===== src/rtl/switch_request_unit.sv =====
// Switch-allocator front end: builds credit-gated request rows, resolves the
// same-cycle grant matrix into pops, credit debits and a registered crossbar setup.
module switch_request_unit_col #(
    parameter int AGENTS_NUM  = 4,
    parameter int BUFFER_SIZE = 8,
    parameter int AW          = 2,
    parameter int CW          = 4
) (
    input  logic                  clk,
    input  logic                  rst,
    input  logic [AGENTS_NUM-1:0] i_legal,
    input  logic                  i_credit,
    output logic [AGENTS_NUM-1:0] o_acc,
    output logic                  o_multi,
    output logic                  o_ovf,
    output logic [CW-1:0]         o_credits,
    output logic [AW-1:0]         o_sel,
    output logic                  o_valid
);
    logic [CW-1:0] r_cred;
    logic [AW-1:0] r_sel;
    logic          r_valid;
    logic [AW-1:0] w_sel;
    logic          w_take;

    // Two or more legal grants on one output are discarded as a whole.
    assign o_multi = (i_legal & (i_legal - AGENTS_NUM'(1))) != '0;
    assign o_acc   = o_multi ? '0 : i_legal;
    assign w_take  = |o_acc;
    assign o_ovf   = i_credit && !w_take && (r_cred == CW'(BUFFER_SIZE));

    always_comb begin
        w_sel = '0;
        for (int a = 0; a < AGENTS_NUM; a++)
            if (o_acc[a]) w_sel = AW'(a);
    end

    always_ff @(posedge clk) begin
        if (rst) begin
            r_cred  <= CW'(BUFFER_SIZE);
            r_sel   <= '0;
            r_valid <= 1'b0;
        end else begin
            r_valid <= w_take;
            if (w_take) r_sel <= w_sel;
            if (!o_ovf) r_cred <= r_cred - CW'(w_take) + CW'(i_credit);
        end
    end

    assign o_credits = r_cred;
    assign o_sel     = r_sel;
    assign o_valid   = r_valid;
endmodule

module switch_request_unit #(
    parameter int AGENTS_NUM    = 4,
    parameter int RESOURCES_NUM = 6,
    parameter int BUFFER_SIZE   = 8
) (
    input  logic                                                       clk,
    input  logic                                                       rst,
    input  logic [AGENTS_NUM-1:0]                                      valid_i,
    input  logic [AGENTS_NUM-1:0][$clog2(RESOURCES_NUM)-1:0]           out_port_i,
    input  logic [AGENTS_NUM-1:0][RESOURCES_NUM-1:0]                   grants_i,
    input  logic [RESOURCES_NUM-1:0]                                   credit_i,
    output logic [AGENTS_NUM-1:0][RESOURCES_NUM-1:0]                   requests_o,
    output logic [AGENTS_NUM-1:0]                                      read_o,
    output logic [RESOURCES_NUM-1:0][$clog2(AGENTS_NUM)-1:0]           xbar_sel_o,
    output logic [RESOURCES_NUM-1:0]                                   xbar_valid_o,
    output logic [RESOURCES_NUM-1:0][$clog2(BUFFER_SIZE+1)-1:0]        credits_o,
    output logic                                                       error_o
);
    localparam int RW = $clog2(RESOURCES_NUM);
    localparam int AW = $clog2(AGENTS_NUM);
    localparam int CW = $clog2(BUFFER_SIZE + 1);

    logic [AGENTS_NUM-1:0][RESOURCES_NUM-1:0] w_req;
    logic [AGENTS_NUM-1:0][RESOURCES_NUM-1:0] w_acc;
    logic [RESOURCES_NUM-1:0][AGENTS_NUM-1:0] w_legal_t;
    logic [RESOURCES_NUM-1:0][AGENTS_NUM-1:0] w_acc_t;
    logic [RESOURCES_NUM-1:0]                 w_multi;
    logic [RESOURCES_NUM-1:0]                 w_ovf;
    logic                                     w_stray;
    logic                                     r_error;

    generate
        for (genvar a = 0; a < AGENTS_NUM; a++) begin : g_agent
            for (genvar r = 0; r < RESOURCES_NUM; r++) begin : g_res
                // Out-of-range routes simply never match a column.
                assign w_req[a][r] = valid_i[a] && (out_port_i[a] == RW'(r)) &&
                                     (credits_o[r] != '0);
                assign w_legal_t[r][a] = grants_i[a][r] & w_req[a][r];
                assign w_acc[a][r]     = w_acc_t[r][a];
            end
            assign read_o[a] = |w_acc[a];
        end

        for (genvar r = 0; r < RESOURCES_NUM; r++) begin : g_col
            switch_request_unit_col #(
                .AGENTS_NUM (AGENTS_NUM),
                .BUFFER_SIZE(BUFFER_SIZE),
                .AW         (AW),
                .CW         (CW)
            ) u_col (
                .clk      (clk),
                .rst      (rst),
                .i_legal  (w_legal_t[r]),
                .i_credit (credit_i[r]),
                .o_acc    (w_acc_t[r]),
                .o_multi  (w_multi[r]),
                .o_ovf    (w_ovf[r]),
                .o_credits(credits_o[r]),
                .o_sel    (xbar_sel_o[r]),
                .o_valid  (xbar_valid_o[r])
            );
        end
    endgenerate

    assign requests_o = w_req;
    assign w_stray    = |(grants_i & ~w_req);

    always_ff @(posedge clk) begin
        if (rst) r_error <= 1'b0;
        else     r_error <= r_error | w_stray | (|w_multi) | (|w_ovf);
    end

    assign error_o = r_error;
endmodule


===== config.mk =====
export PLATFORM = ihp-sg13g2
export DESIGN_NAME = switch_request_unit
export DESIGN_NICKNAME = d
export VERILOG_FILES = /design/src/rtl/switch_request_unit.sv
export SDC_FILE = /design/constraint.sdc
export NUM_CORES = 1
export LEC_CHECK = 0
export ABC_AREA = 1
export BUFFER_PORTS_ARGS = -buffer_cell sg13g2_buf_2
export CAP_MARGIN = 10
export CORE_MARGIN = 25
export CORE_UTILIZATION = 55
export DETAILED_ROUTE_END_ITERATION = 10
export GPL_TIMING_DRIVEN = 0
export HOLD_SLACK_MARGIN = 0.06
export PLACE_DENSITY = 0.89
export SLEW_MARGIN = 30
export SYNTH_ARGS = -nofsm -noshare
export SYNTH_HDL_FRONTEND = slang
export SYNTH_SLANG_ARGS = --single-unit
export TNS_END_PERCENT = 5

===== constraint.sdc =====
create_clock -name clk -period 1.9 [get_ports clk]
set_input_delay 0.285 -clock clk [delete_from_list [all_inputs] [get_ports clk]]
set_output_delay 0.285 -clock clk [all_outputs]
set_load 0.02 [all_outputs]

Word level (Yosys, flattened, before mapping)
Index checks and enable logic that the tools add are counted.

storage, ports and cells
  flip-flop bits (word level) = 43
  latch bits = 0
  RAM bits = 0
  memory bits (read-only) = 0
  input bits = 48
  output and inout port bits = 71
  logic and storage cells = 217
  memories kept = 0

cells by class
  add/sub/neg operators = 18
  multiply operators = 0
  div/mod/pow operators = 0
  order comparisons = 0
  equality and inequality tests = 26
  shift-type cells = 0
  muxes and demuxes = 24
  bitwise gates (word level) = 35
  reduce and logical (&&, ||, !) cells = 95

operators by type and width
  operator                                          count
  logical AND 1 bit                                 60
  nonzero test 4 bit                                12
  OR reduction 6 bit                                6
  adder 4 x 1 -> 4 bit                              6
  bitwise AND 1 bit                                 24
  bitwise AND 24 bit                                1
  bitwise AND 4 bit                                 6
  == test 3 x 2 -> 1 bit, second input constant     8
  == test 3 bit, second input constant              8
  == test 4 bit, second input constant              6
  2-to-1 mux 2 bit                                  12
  2-to-1 mux 4 bit                                  6
  inverter 24 bit                                   1
  OR reduction 24 bit                               1
  OR reduction 4 bit                                6
  subtractor 4 x 1 -> 4 bit                         6
  subtractor 4 x 1 -> 4 bit, second input constant  6
  == test 3 x 1 -> 1 bit, second input constant     4
  logical NOT 3 bit                                 4
  logical NOT 1 bit                                 6
  2-to-1 mux 1 bit                                  6
  bitwise OR 1 bit                                  3

Depth between registers and ports, before layout
Gate-level depths: netlist (run 1).

  depth in word-level cells = 14
  mapped depth = 19
  depth with buffers taken out = 19

Cells and area by module
From an unflattened synthesis (run 1), not the netlist that was laid out.

second synthesis, totals
  cell total of the unflattened synthesis = 614
  area total of the unflattened synthesis = 6958.2 um2

by module, submodules not included
  module                   times used  cells each  area each (um2)  seq. area each (um2)
  switch_request_unit_col  6           66          858.2            342.9
  switch_request_unit      1           218         1809.0           49.0

Least setup slack after synthesis (run 1)
OpenSTA, ideal clock, no wires.

  path type = flip-flop to output port
  start = reg g_col[1].u_col.r_cred[2]
  end = out read_o[2]
  arrival time = 1.442 ns
  data required time = 1.615 ns
  setup slack = 0.173 ns
  cell stages (with the launch flop) = 14
  path buffers = 1
  cell sequence = dfrbpq_1 > buf_4 > inv_2 > nand3_1 > inv_1 > nor2b_1 > nand2_2 > nor2_1 > nor2_2 > nor2_1 > inv_1 > nand2_1 > nand4_1 > nand3b_1

RTL lines
  what                    RTL line  RTL
  start, declared         20        logic [CW-1:0] r_cred;
  start signal, assigned  40        r_cred <= CW'(BUFFER_SIZE);
  start signal, assigned  46        if (!o_ovf) r_cred <= r_cred - CW'(w_take) + CW'(i_credit);
  end, declared           67        output logic [AGENTS_NUM-1:0] read_o,

Final worst setup path (run 1)
  start = reg g_col[4].u_col.r_cred[2]
  end = out read_o[2]

between the ends
  longest elaborated chain between the ends = 8
  elaborated cells on any way between the ends = 14
  those cells by class = 1 x add/sub; 1 x mux; 5 x bitwise; 7 x reduce/logical

RTL lines
  what                       RTL line  RTL
  start, declared            20
  start signal, assigned     40
  start signal, assigned     46
  nonzero test 4 bit (*)     91        (credits_o[r] != '0);
  logical AND 1 bit          90        assign w_req[a][r] = valid_i[a] && (out_port_i[a] == RW'(r)) &&
  bitwise AND 1 bit          92        assign w_legal_t[r][a] = grants_i[a][r] & w_req[a][r];
  subtractor 4 x 1 -> 4 bit  27        assign o_multi = (i_legal & (i_legal - AGENTS_NUM'(1))) != '0;
  bitwise AND 4 bit          27
  nonzero test 4 bit         27
  2-to-1 mux 4 bit (*)       28        assign o_acc = o_multi ? '0 : i_legal;
  OR reduction 6 bit (*)     95        assign read_o[a] = |w_acc[a];

Every way passes the cells marked *; elsewhere a longest branch is shown, timed or not.

==> reports/metrics.cfg, run 1 <==
[timing]
slew_viol_final = 0
rsz0062_at_grt = yes
setup_ws_ps = -123.6
relSlewSlack_pct = 87.41
fmax_ghz = 0.4942
finClkSkew_ps = 10.19
finalSetupViolCount = 4
drv_fanout = 0
final_hold_viol_count = 0
min_period_over_period_pct = 106.5
setup_tns_ps = -274.1
tightest_slew_ps = 315.6
finalCriticalPeriod_ps = 2024

[worst_setup_path]
critPathKind = reg2out
crit-reg2reg-launch = g_col[0].u_col.o_credits[1]$_SDFFE_PP0N_
startpoint_type = register
r2r-end = g_col[0].u_col.o_credits[3]$_SDFFE_PP1N_
crit_path_start = g_col[4].u_col.o_credits[2]$_SDFFE_PP0N_
end_kind = primary output
path_max_fanout = 5
critPathArrivalTime_ps = 1740
reg2reg_depth = 20
reg2reg_setup_slack_ps = 10
worstPathRequired_ps = 1620

[clock_tree]
cts_made_buffers = 9
clockBufferDepth = 2
cts.sink_count = 43
clock-root-buffer = buf_4
hold_buffers = 0
htreeDepth = 3
cts_tree = built
clk_pin_slew_ps = 50
insertion_delay_ps = 240

[global_routing]
track_usage_pct = 9.980
grt_pass1_vias = 4274
use_metal2_pct = 27.76
grt_busiest_layer = Metal2
metal3_usage_pct = 12.63
grt.metal4_usage_pct = 1.464
overflow = 0
grt_max_degree = 9
grt_pass1_wl_microns = 28860
antenna_found_initial = 0

[logic_synthesis]
synthTopCellsByArea = dfrbpq_1 (32%), nand2_1 (11%), inv_1 (7.3%), nor2_1 (6.9%), nand3_1 (6.7%)
synth_top_area_cell = dfrbpq_1
synth_compound_area_share_pct = 6.143
synth_top_area_share_pct = 31.84
yosys_warnings = 1
synth_comb_area_leader = simple AND/OR/NAND/NOR gates
synthMuxAreaShare_pct = 0
synth-simple-area-share_pct = 47.81
synth.cell_area_sq_um = 6615
ys_types = 33
ys_ff_latch = 43
syn_inst = 571
seq_area_frac_synth_pct = 31.84
syn-mean-instance-area_sq_um = 11.59
synth_xor_area_share_pct = 3.730

[final_layout]
layout_common_cells = buf_2 (125), nand2_1 (94), inv_1 (87)
drive_above_1_share_pct = 31.09
nets = 862
n_antenna_cell = 0
syn_to_final_growth_pct = 34.42
fillers = 533
layout_commonest_cell = buf_2
stdcell_area_sq_um = 8892

[routing]
vias_per_cell = 5.727
antenna_left = 0
drt_iter0_markers = 529
avgRoutedWirePerCell_microns = 25.03
wirelength_microns = 20450
vias = 4679
drc = 0
first_pass_iters = 4

[min_path]
hold_end = g_col[0].u_col.o_credits[1]$_SDFFE_PP0N_
hold_path.class = in2reg
worstHoldPathCells = 4
min-delay-start = rst

[floorplan]
die_w_microns = 159.7
num_rows = 28
coreArea_sq_um = 11530
tap_cells = 0
chipHeight_microns = 159.7
ioPinCount = 119
die-area_sq_um = 25490
start_util_pct = 57.36

[placement]
dpl_cell_area_sq_um = 8011
place_congestion = 0.5174
dpl.hpwl_microns = 15210
portBuffers = 117
pre_cts_ws_ps = -24.31

[pwr]
finalPower_w = 0.003217
cellLeakagePower_nw = 220.4
powerDensity_nw_per_um2 = 361.8
ir_worst_vdd_mv = 7.015

[flow_run]
cap_violations = 0

[outcome]
violations = negative setup slack
status = finished, violations left

==> worst max path at each step <==
stage,to,depth (start not counted)
2_1_floorplan,read_o[2],13
3_3_place_gp,read_o[2],14
3_5_place_dp,read_o[2],14
4_1_cts,read_o[2],14
5_1_grt,read_o[2],13
6_report,read_o[2],13
==> metrics by stage <==
| step | util, % | instances | hold WS (ps) |
|---|---|---|---|
| finish | 77.11 | 817 | 276.0 |
| global route | 77.11 | 817 | 257.4 |
| floorplan | - | 613 | 338.2 |
| detailed placement | 69.46 | 734 | 300.3 |
| CTS | 74.56 | 795 | 261.3 |
| global placement | 69.21 | 730 | 289.0 |
==> sequential cells by signal (all words and copies together) (netlist names) <==
name	cells
g_col.u_col.o_credits	24
g_col.u_col.o_valid	6
error_o	1
g_col.u_col.o_sel	12
==> metal layers <==
| layer | vias up | wire length [microns] |
|---|---|---|
| Metal1 | 2282 | - |
| Metal2 | 2047 | 10980 |
| Metal3 | 342 | 7055 |
| Metal4 | 8 | 2374 |
| Metal5 | - | 34 |
==> what timing repair did <==
action,4_1_cts,5_1_grt
pin swaps,17,31
gates resized for setup,29,27
setup buffers,49,24
endpoints found under the setup margin,4,14
==> cells by family (layout without fill, tap and decap cells) <==
family / after synthesis / count (layout)
AND/OR/NAND/NOR: 357 / 357
buffers and inverters: 112 / 316
XOR/XNOR: 17 / 17
flip-flops: 43 / 43
AO/OA/AOI/OAI: 41 / 41
other: 1 / 43
==> cells in the mapped netlist (all sizes together) <==
cell type  number
nand2         135
inv            96
nor2           80
nand3          49
dfrbpq         43
a21oi          28
nand4          21
nor3           19
nand2b         18
nor2b          18
buf            16
xnor2          14
o21ai           8
nor4            7
and3            6
xor2            3
a221oi          2
a22oi           2
and2            2
a21o            1
nand3b          1
or2             1
tiehi           1
==> critical path, stage by stage (launching register included) <==
cell      delay (ps)
dfrbpq_2         200
inv_1             50
nand3_1           60
buf_4            120
buf_1            100
nand4_1          200
nor2_1           130
nor2_2            70
nor2_2            80
inv_2             40
nand2_1           60
nand4_1          160
nand3b_1         140
buf_2            110
==> layout make-up <==
cell class,instances,area (sq um),share of cell area (%)
Multi-Input combinational cell,415,3915,44.03
Sequential cell,43,2126,23.91
Timing Repair Buffer,191,1691,19.02
Inverter,96,547.9,6.162
Tie cell,43,312.1,3.509
Buffer,15,141.5,1.592
Clock buffer,9,130.6,1.469
Clock inverter,5,27.22,0.3061
==> power by group <==
part	total (W)	internal (W)	switching (W)
logic	0.00129	0.000543	0.000749
clock network	0.000407	0.000182	0.000225
registers	0.00152	0.00143	0.0000915
total	0.00322	0.00215	0.00107
No activity file was read; power rests on OpenSTA's default activity.
==> run 2: changes to the inputs <==
--- a/config.mk
+++ b/config.mk
@@ -10,10 +10,12 @@
 export CAP_MARGIN = 10
 export CORE_MARGIN = 25
 export CORE_UTILIZATION = 55
+export CTS_CLUSTER_DIAMETER = 40
 export DETAILED_ROUTE_END_ITERATION = 10
 export GPL_TIMING_DRIVEN = 0
 export HOLD_SLACK_MARGIN = 0.06
 export PLACE_DENSITY = 0.89
+export SETUP_SLACK_MARGIN = 0.2
 export SLEW_MARGIN = 30
 export SYNTH_ARGS = -nofsm -noshare
 export SYNTH_HDL_FRONTEND = slang
==> run 2 against run 1 <==
Compared with the run above:
- the run still ends with negative setup slack unresolved
- via count rose by 2.2%
- global-route usage grew 0.32 points
- setup slack got worse by 40 ps
- power decreased by 2.4%
- worst hold slack better by 7.2 ps
- critical path type unchanged
- largest power group unchanged
==> reports/metrics.cfg, run 2 (synthesis gave the netlist of run 1 again) <==
[outcome]
violations = negative setup slack
status = finished, violations left

[worst_setup_path]
end_kind = primary output
r2r-end = g_col[0].u_col.o_credits[3]$_SDFFE_PP1N_
worstPathRequired_ps = 1620
slowest_delay_ps = 230
critPathKind = reg2out
reg2reg_setup_slack_ps = -140
crit_path_start = g_col[1].u_col.o_credits[2]$_SDFFE_PP0N_
reg2reg_depth = 22
path_max_fanout = 6
critPathArrivalTime_ps = 1780
crit_top_cell = nor2_2
crit_chain = buf_8, inv_4, nand3_1, nand4_1, buf_2, nor2_2, nor2_2, nor2_2, inv_2, nand2_1, nand4_1, nand3b_1, buf_2
cp-endpoint = read_o[2]
crit-reg2reg-launch = g_col[0].u_col.o_credits[1]$_SDFFE_PP0N_
slowest_stage = nand4_1
startpoint_type = register

[clock_tree]
insertion_delay_ps = 230
cts_tree = built
clockBufferDepth = 2
clk_pin_slew_ps = 50
cts.sink_count = 43
cts_made_buffers = 9
clock-root-buffer = buf_4
htreeDepth = 3

[pwr]
powerDensity_nw_per_um2 = 351.8
finalPower_w = 0.003139
ir_worst_vdd_mv = 10.16
cellLeakagePower_nw = 218.7

[final_layout]
layout_commonest_cell = buf_2
fillers = 531
n_antenna_cell = 0
fin_cells = 811
drive_above_1_share_pct = 35.02
syn_to_final_growth_pct = 34.89
nets = 856
layout_common_cells = buf_2 (129), inv_1 (87), nand2_1 (85)
largest_reg_flops = 24

[routing]
drt_iter0_markers = 581
wirelength_microns = 20650
antenna_left = 0
first_pass_iters = 5
drc = 0
vias = 4783
vias_per_cell = 5.898
avgRoutedWirePerCell_microns = 25.47

[floorplan]
ioPinCount = 119
num_rows = 28
start_util_pct = 57.36
tap_cells = 0
coreArea_sq_um = 11530
die_w_microns = 159.7
chipHeight_microns = 159.7
die-area_sq_um = 25490

[timing]
relSlewSlack_pct = 86.26
drv_fanout = 0
slew_viol_final = 0
final_hold_viol_count = 0
rsz0062_at_grt = yes
min_period_over_period_pct = 108.6
finalSetupViolCount = 10
tightest_slew_ps = 344.4
finalCriticalPeriod_ps = 2063
finClkSkew_ps = 5.605
fmax_ghz = 0.4847
setup_ws_ps = -163.3

[global_routing]
overflow = 0
track_usage_pct = 10.30
antenna_found_initial = 0
grt_max_degree = 9
grt_pass1_vias = 4242
grt_pass1_wl_microns = 29800

[placement]
pre_cts_ws_ps = -66.12
portBuffers = 117
place_congestion = 0.5047
dpl.hpwl_microns = 15780
dp_cells = 734

[min_path]
hold_path.class = in2reg

[flow_run]
cap_violations = 0

==> run 2: cell types whose count changed in the layout (fill, tap and decap cells not counted), moves of 3 or more <==
cell      change
dfrbpq_1      -9
dfrbpq_2      +9
nand2_1       -9
nand2_2       +9
buf_1         -5
a21oi_1       -4
a21oi_2       +4
buf_2         +4
nor2_1        -4
nor2_2        +4
buf_4         -3
==> run 2: stage by stage <==
stage	hold WS (ps)	TNS, ps	utilization, %	area, sq um
final	283.1	-814.9	77.38	8923
after global routing	269.5	-1885	77.38	8923
after CTS	262.9	-39.90	75.77	8738
after detailed placement	297.3	-66.12	69.49	8014
after global placement	288.0	0	69.24	7985
after floorplan	338.2	0	-	6924
==> run 2: final cells by class <==
| cell class | instances | area, sq um | share of cell area (%) |
|---|---|---|---|
| plain buffers | 16 | 163.3 | 1.830 |
| flip-flops and latches | 43 | 2143 | 24.01 |
| clock buffers | 9 | 130.6 | 1.464 |
| multi-input cells | 415 | 4017 | 45.02 |
| inverters | 96 | 551.6 | 6.181 |
| clock inverters | 5 | 27.22 | 0.3050 |
| tie cells | 43 | 312.1 | 3.497 |
| repair buffers | 184 | 1579 | 17.69 |
==> run 2: critical path, delay by kind of cell, from the launching register on <==
kind | cells | cell delay [ps]
simple gates | 8 | 930
buf+inv | 5 | 410
flops | 1 | 200
==> run 2: worst min-delay path by stage <==
| stage | startpoint | depth (start not counted) | endpoint | slack [ps] |
|---|---|---|---|---|
| detailed placement | g_col[1].u_col.o_sel[0]$_SDFFE_PP0P_ | 2 | g_col[1].u_col.o_sel[0]$_SDFFE_PP0P_ | 300 |
| global route | rst | 4 | g_col[0].u_col.o_credits[1]$_SDFFE_PP0N_ | 270 |
| global placement | g_col[3].u_col.o_sel[0]$_SDFFE_PP0P_ | 2 | g_col[3].u_col.o_sel[0]$_SDFFE_PP0P_ | 290 |
| floorplan | g_col[2].u_col.o_sel[0]$_SDFFE_PP0P_ | 2 | g_col[2].u_col.o_sel[0]$_SDFFE_PP0P_ | 340 |
| finish | rst | 3 | g_col[3].u_col.o_credits[0]$_SDFFE_PP0N_ | 280 |
| CTS | rst | 3 | g_col[0].u_col.o_credits[0]$_SDFFE_PP0N_ | 260 |
==> run 2: routing by layer <==
metal   wire (microns)  share of wire [%]  up-vias  track usage (%)
Metal5              11              0.053        -                0
Metal4            2333                 11        8            1.342
Metal3            7280                 35      381            12.89
Metal2           11030                 53     2124            29.01
Metal1               -                  -     2270                -
==> run 2: where the power goes <==
group          internal, W  switching [W]  total [W]
Clock             0.000182       0.000225   0.000407
Combinational     0.000481       0.000716    0.00120
Sequential         0.00144      0.0000978    0.00153
==> run 2: timing repair <==
action / in CTS / in global routing
setup buffers: 50 / 13
cloned: 0 / 0
resized for setup: 53 / 28
pin swaps: 43 / 35
endpoints found under the setup margin: 14 / 32
endpoints found under the hold margin: 0 / 0
hold buffers: 0 / 0
==> run 3: changes to the inputs <==
--- a/config.mk
+++ b/config.mk
@@ -5,11 +5,10 @@
 export SDC_FILE = /design/constraint.sdc
 export NUM_CORES = 1
 export LEC_CHECK = 0
-export ABC_AREA = 1
 export BUFFER_PORTS_ARGS = -buffer_cell sg13g2_buf_2
 export CAP_MARGIN = 10
 export CORE_MARGIN = 25
-export CORE_UTILIZATION = 55
+export CORE_UTILIZATION = 56
 export CTS_CLUSTER_DIAMETER = 40
 export DETAILED_ROUTE_END_ITERATION = 10
 export GPL_TIMING_DRIVEN = 0
==> run 3 against run 2 <==
Compared with the run above:
- the flow still finishes with violations (negative setup slack)
- die area is 5.5% higher
- sequential power is 13% lower
- clock skew grew 2.2 ps
- design area is 8.9% higher
- fmax up 2.5%
- first-iteration DRC count fell by 28%
- register-to-register slack better by 30 ps
- core utilization is 0.90 points higher
- non-clock buffer count is 30 higher
- via count rose by 1.7%
- sequential cell count did not move
- power decreased by 22%
- critical endpoint is now g_col[1].u_col.o_sel[0]$_SDFFE_PP0P_
- largest cell class unchanged
==> reports/metrics.cfg, run 3 <==
[logic_synthesis]
yosys_most_used_dff = dfrbpq_1
synthTopCellsByArea = dfrbpq_1 (29%), nor2_1 (5.3%), xnor2_1 (4.6%), a21oi_1 (4.4%), nand4_1 (4.0%)
syn_inst = 542
seq_area_frac_synth_pct = 28.95
ys_types = 40
syn-mean-instance-area_sq_um = 13.43
synth_top_area_share_pct = 28.95
yosys_warnings = 1
synth_top_area_cell = dfrbpq_1
synth.cell_area_sq_um = 7278
ys_ff_latch = 43
yosysMostFrequentCell = nor2_1
netlist_top_cells_count = nor2_1 (53), dfrbpq_1 (43), a21oi_1 (35)

[worst_setup_path]
path_max_fanout = 3
critPathKind = reg2reg
startpoint_type = register
cp_top_family = buffers and inverters
critPathArrivalTime_ps = 2120
end_kind = register
crit_top_cell = buf_1
slowest_delay_ps = 270
slowest_stage = or4_2
worstPathRequired_ps = 2010
crit_chain = buf_8, or4_2, buf_8, buf_16, and4_2, buf_8, nor3_2, buf_1, buf_1, buf_1, buf_1, buf_1, buf_1, buf_2, buf_2, buf_1, buf_2, buf_2, o21ai_1, a21oi_1
path_buf_inv = 15

[final_layout]
largest_reg_flops = 24
drive_above_1_share_pct = 30.03
n_antenna_cell = 0
seqCellArea_sq_um = 2132
fillers = 545
stdcell_area_sq_um = 9720
layout_common_cells = buf_2 (138), buf_1 (61), nor2_1 (49)
nets = 819
layout_commonest_cell = buf_2
multiInputGateArea_sq_um = 4503
syn_to_final_growth_pct = 33.56

[timing]
final_hold_viol_count = 0
setup_ws_ps = -112.5
min_period_over_period_pct = 105.9
finalSetupViolCount = 10
finalCriticalPeriod_ps = 2012
finClkSkew_ps = 7.807
slew_viol_final = 0
drv_fanout = 0
relSlewSlack_pct = 82.38
fmax_ghz = 0.4969
tightest_slew_ps = 441.9
rsz0062_at_grt = yes

[pwr]
powerDensity_nw_per_um2 = 253.5
p_sw_w = 0.0006220
internal-power_w = 0.001842
cellLeakagePower_nw = 240.6
p_comb_share_pct = 29.0
p_clk_share_pct = 16.9
finalPower_w = 0.002464
ir_worst_vdd_mv = 3.798
p_seq_share_pct = 54.1
netSwitchingFraction_pct = 25.24

[routing]
antenna_left = 0
avgRoutedWirePerCell_microns = 26.69
wirelength_microns = 20710
vias_per_cell = 6.267
wl_metal3_microns = 8373
dr.max_layer_used = Metal5
drt-metal2-wl_microns = 10790
vias = 4863
drc = 0
wl_metal4_microns = 1479
first_pass_iters = 4
drt_iter0_markers = 416

[clock_tree]
clk_pin_slew_ps = 50
cts_made_buffers = 9
insertion_delay_ps = 230
cts.sink_count = 43
clock-root-buffer = buf_4
htreeDepth = 3
hold_buffers = 0
cts_tree = built
clockBufferDepth = 2

[placement]
portBuffers = 116
dpl_cell_area_sq_um = 8727
dpl.hpwl_microns = 16320
place_congestion = 0.5434

[floorplan]
chipHeight_microns = 164
coreArea_sq_um = 12420
tap_cells = 0
die_w_microns = 164
num_rows = 29
start_util_pct = 58.61
die-area_sq_um = 26900
ioPinCount = 119

[global_routing]
grt_pass1_vias = 4526
grt_max_degree = 9
overflow = 0
antenna_found_initial = 0
track_usage_pct = 10.28
grt_pass1_wl_microns = 31190

[outcome]
violations = negative setup slack
status = finished, violations left

[min_path]
hold_path.class = reg2reg

[flow_run]
cap_violations = 0

[run 3: cell types whose count changed after synthesis, moves of 12 or more]
cell	delta
and4_1	+12
nor2_2	-17
nand2_1	-81
o21ai_1	+21
nand3_1	-27
a22oi_1	+16
and2_1	+22
nand2_2	-33
inv_1	-66
buf_2	+13
buf_1	+12
[run 3: cell type report]
cell class	count	share of cell area, %
Buffer	54	8.363
Clock buffer	11	1.493
Clock inverter	5	0.2800
Inverter	23	1.307
Multi-Input combinational cell	421	46.33
Sequential cell	43	21.93
Tie cell	43	3.211
Timing Repair Buffer	176	17.08
[run 3: path summary, 6_finish.rpt]
check / slack [ps] / to / from / cells after the start
worst max-delay path: -110 / g_col[1].u_col.o_sel[0]$_SDFFE_PP0P_ / g_col[1].u_col.o_credits[3]$_SDFFE_PP1N_ / 20
worst max register to register: -110 / g_col[1].u_col.o_sel[0]$_SDFFE_PP0P_ / g_col[1].u_col.o_credits[3]$_SDFFE_PP1N_ / 20
worst min-delay path: 330 / g_col[5].u_col.o_credits[1]$_SDFFE_PP0N_ / g_col[5].u_col.o_credits[1]$_SDFFE_PP0N_ / 2
worst min register to register: 330 / g_col[5].u_col.o_credits[1]$_SDFFE_PP0N_ / g_col[5].u_col.o_credits[1]$_SDFFE_PP0N_ / 2
[run 3: timing repair]
item                       CTS  global route
resized for setup           59            20
setup buffers               39             9
setup endpoints to repair   31            30
pin swaps                   40            21
hold endpoints to repair     0             0
[run 3: tightest hold or removal path: cells and delay by family (launching register included)]
family        cells  cell delay, ps
flops             1             200
xor+xnor          1              70
simple gates      1              30
[run 3: cell families after synthesis]
group / share of synthesized area (%)
AOI/OAI and AO/OA: 13.58
xor gates and xnor gates: 6.383
buffers and inverters: 10.50
DFF: 28.95
muxes: 1.022
other: 0.09974
and+or+nand+nor: 39.47
[run 3: power by group through the flow]
stage | logic (W) | registers (W) | clock network [W]
floorplan | 0.000378 | 0.00137 | 0
global placement | 0.000583 | 0.00134 | 0
detailed placement | 0.000608 | 0.00135 | 0
CTS | 0.000683 | 0.00133 | 0.000422
global route | 0.000773 | 0.00134 | 0.000461
finish | 0.000714 | 0.00133 | 0.000417
[run 3: per-stage QoR]
| step | std cells | hold WS, ps | utilization (%) | worst slack, ps | setup TNS (ps) |
|---|---|---|---|---|---|
| finish | 776 | 333.2 | 78.27 | -112.5 | -551.0 |
| global route | 776 | 329.7 | 78.27 | -213.1 | -2188 |
| CTS | 767 | 330.3 | 76.69 | -12.86 | -14.21 |
| detailed placement | 712 | 318.7 | 70.28 | -212.1 | -2758 |
| global placement | 700 | 302.6 | 69.58 | -46.18 | -72.38 |
| floorplan | 584 | 340.9 | - | 157.9 | 0 |
[run 3: layer usage]
metal / GRT usage [%] / vias up
Metal5: 0 / -
Metal1: - / 2367
Metal4: 0.3920 / 13
Metal2: 27.22 / 2195
Metal3: 14.96 / 288
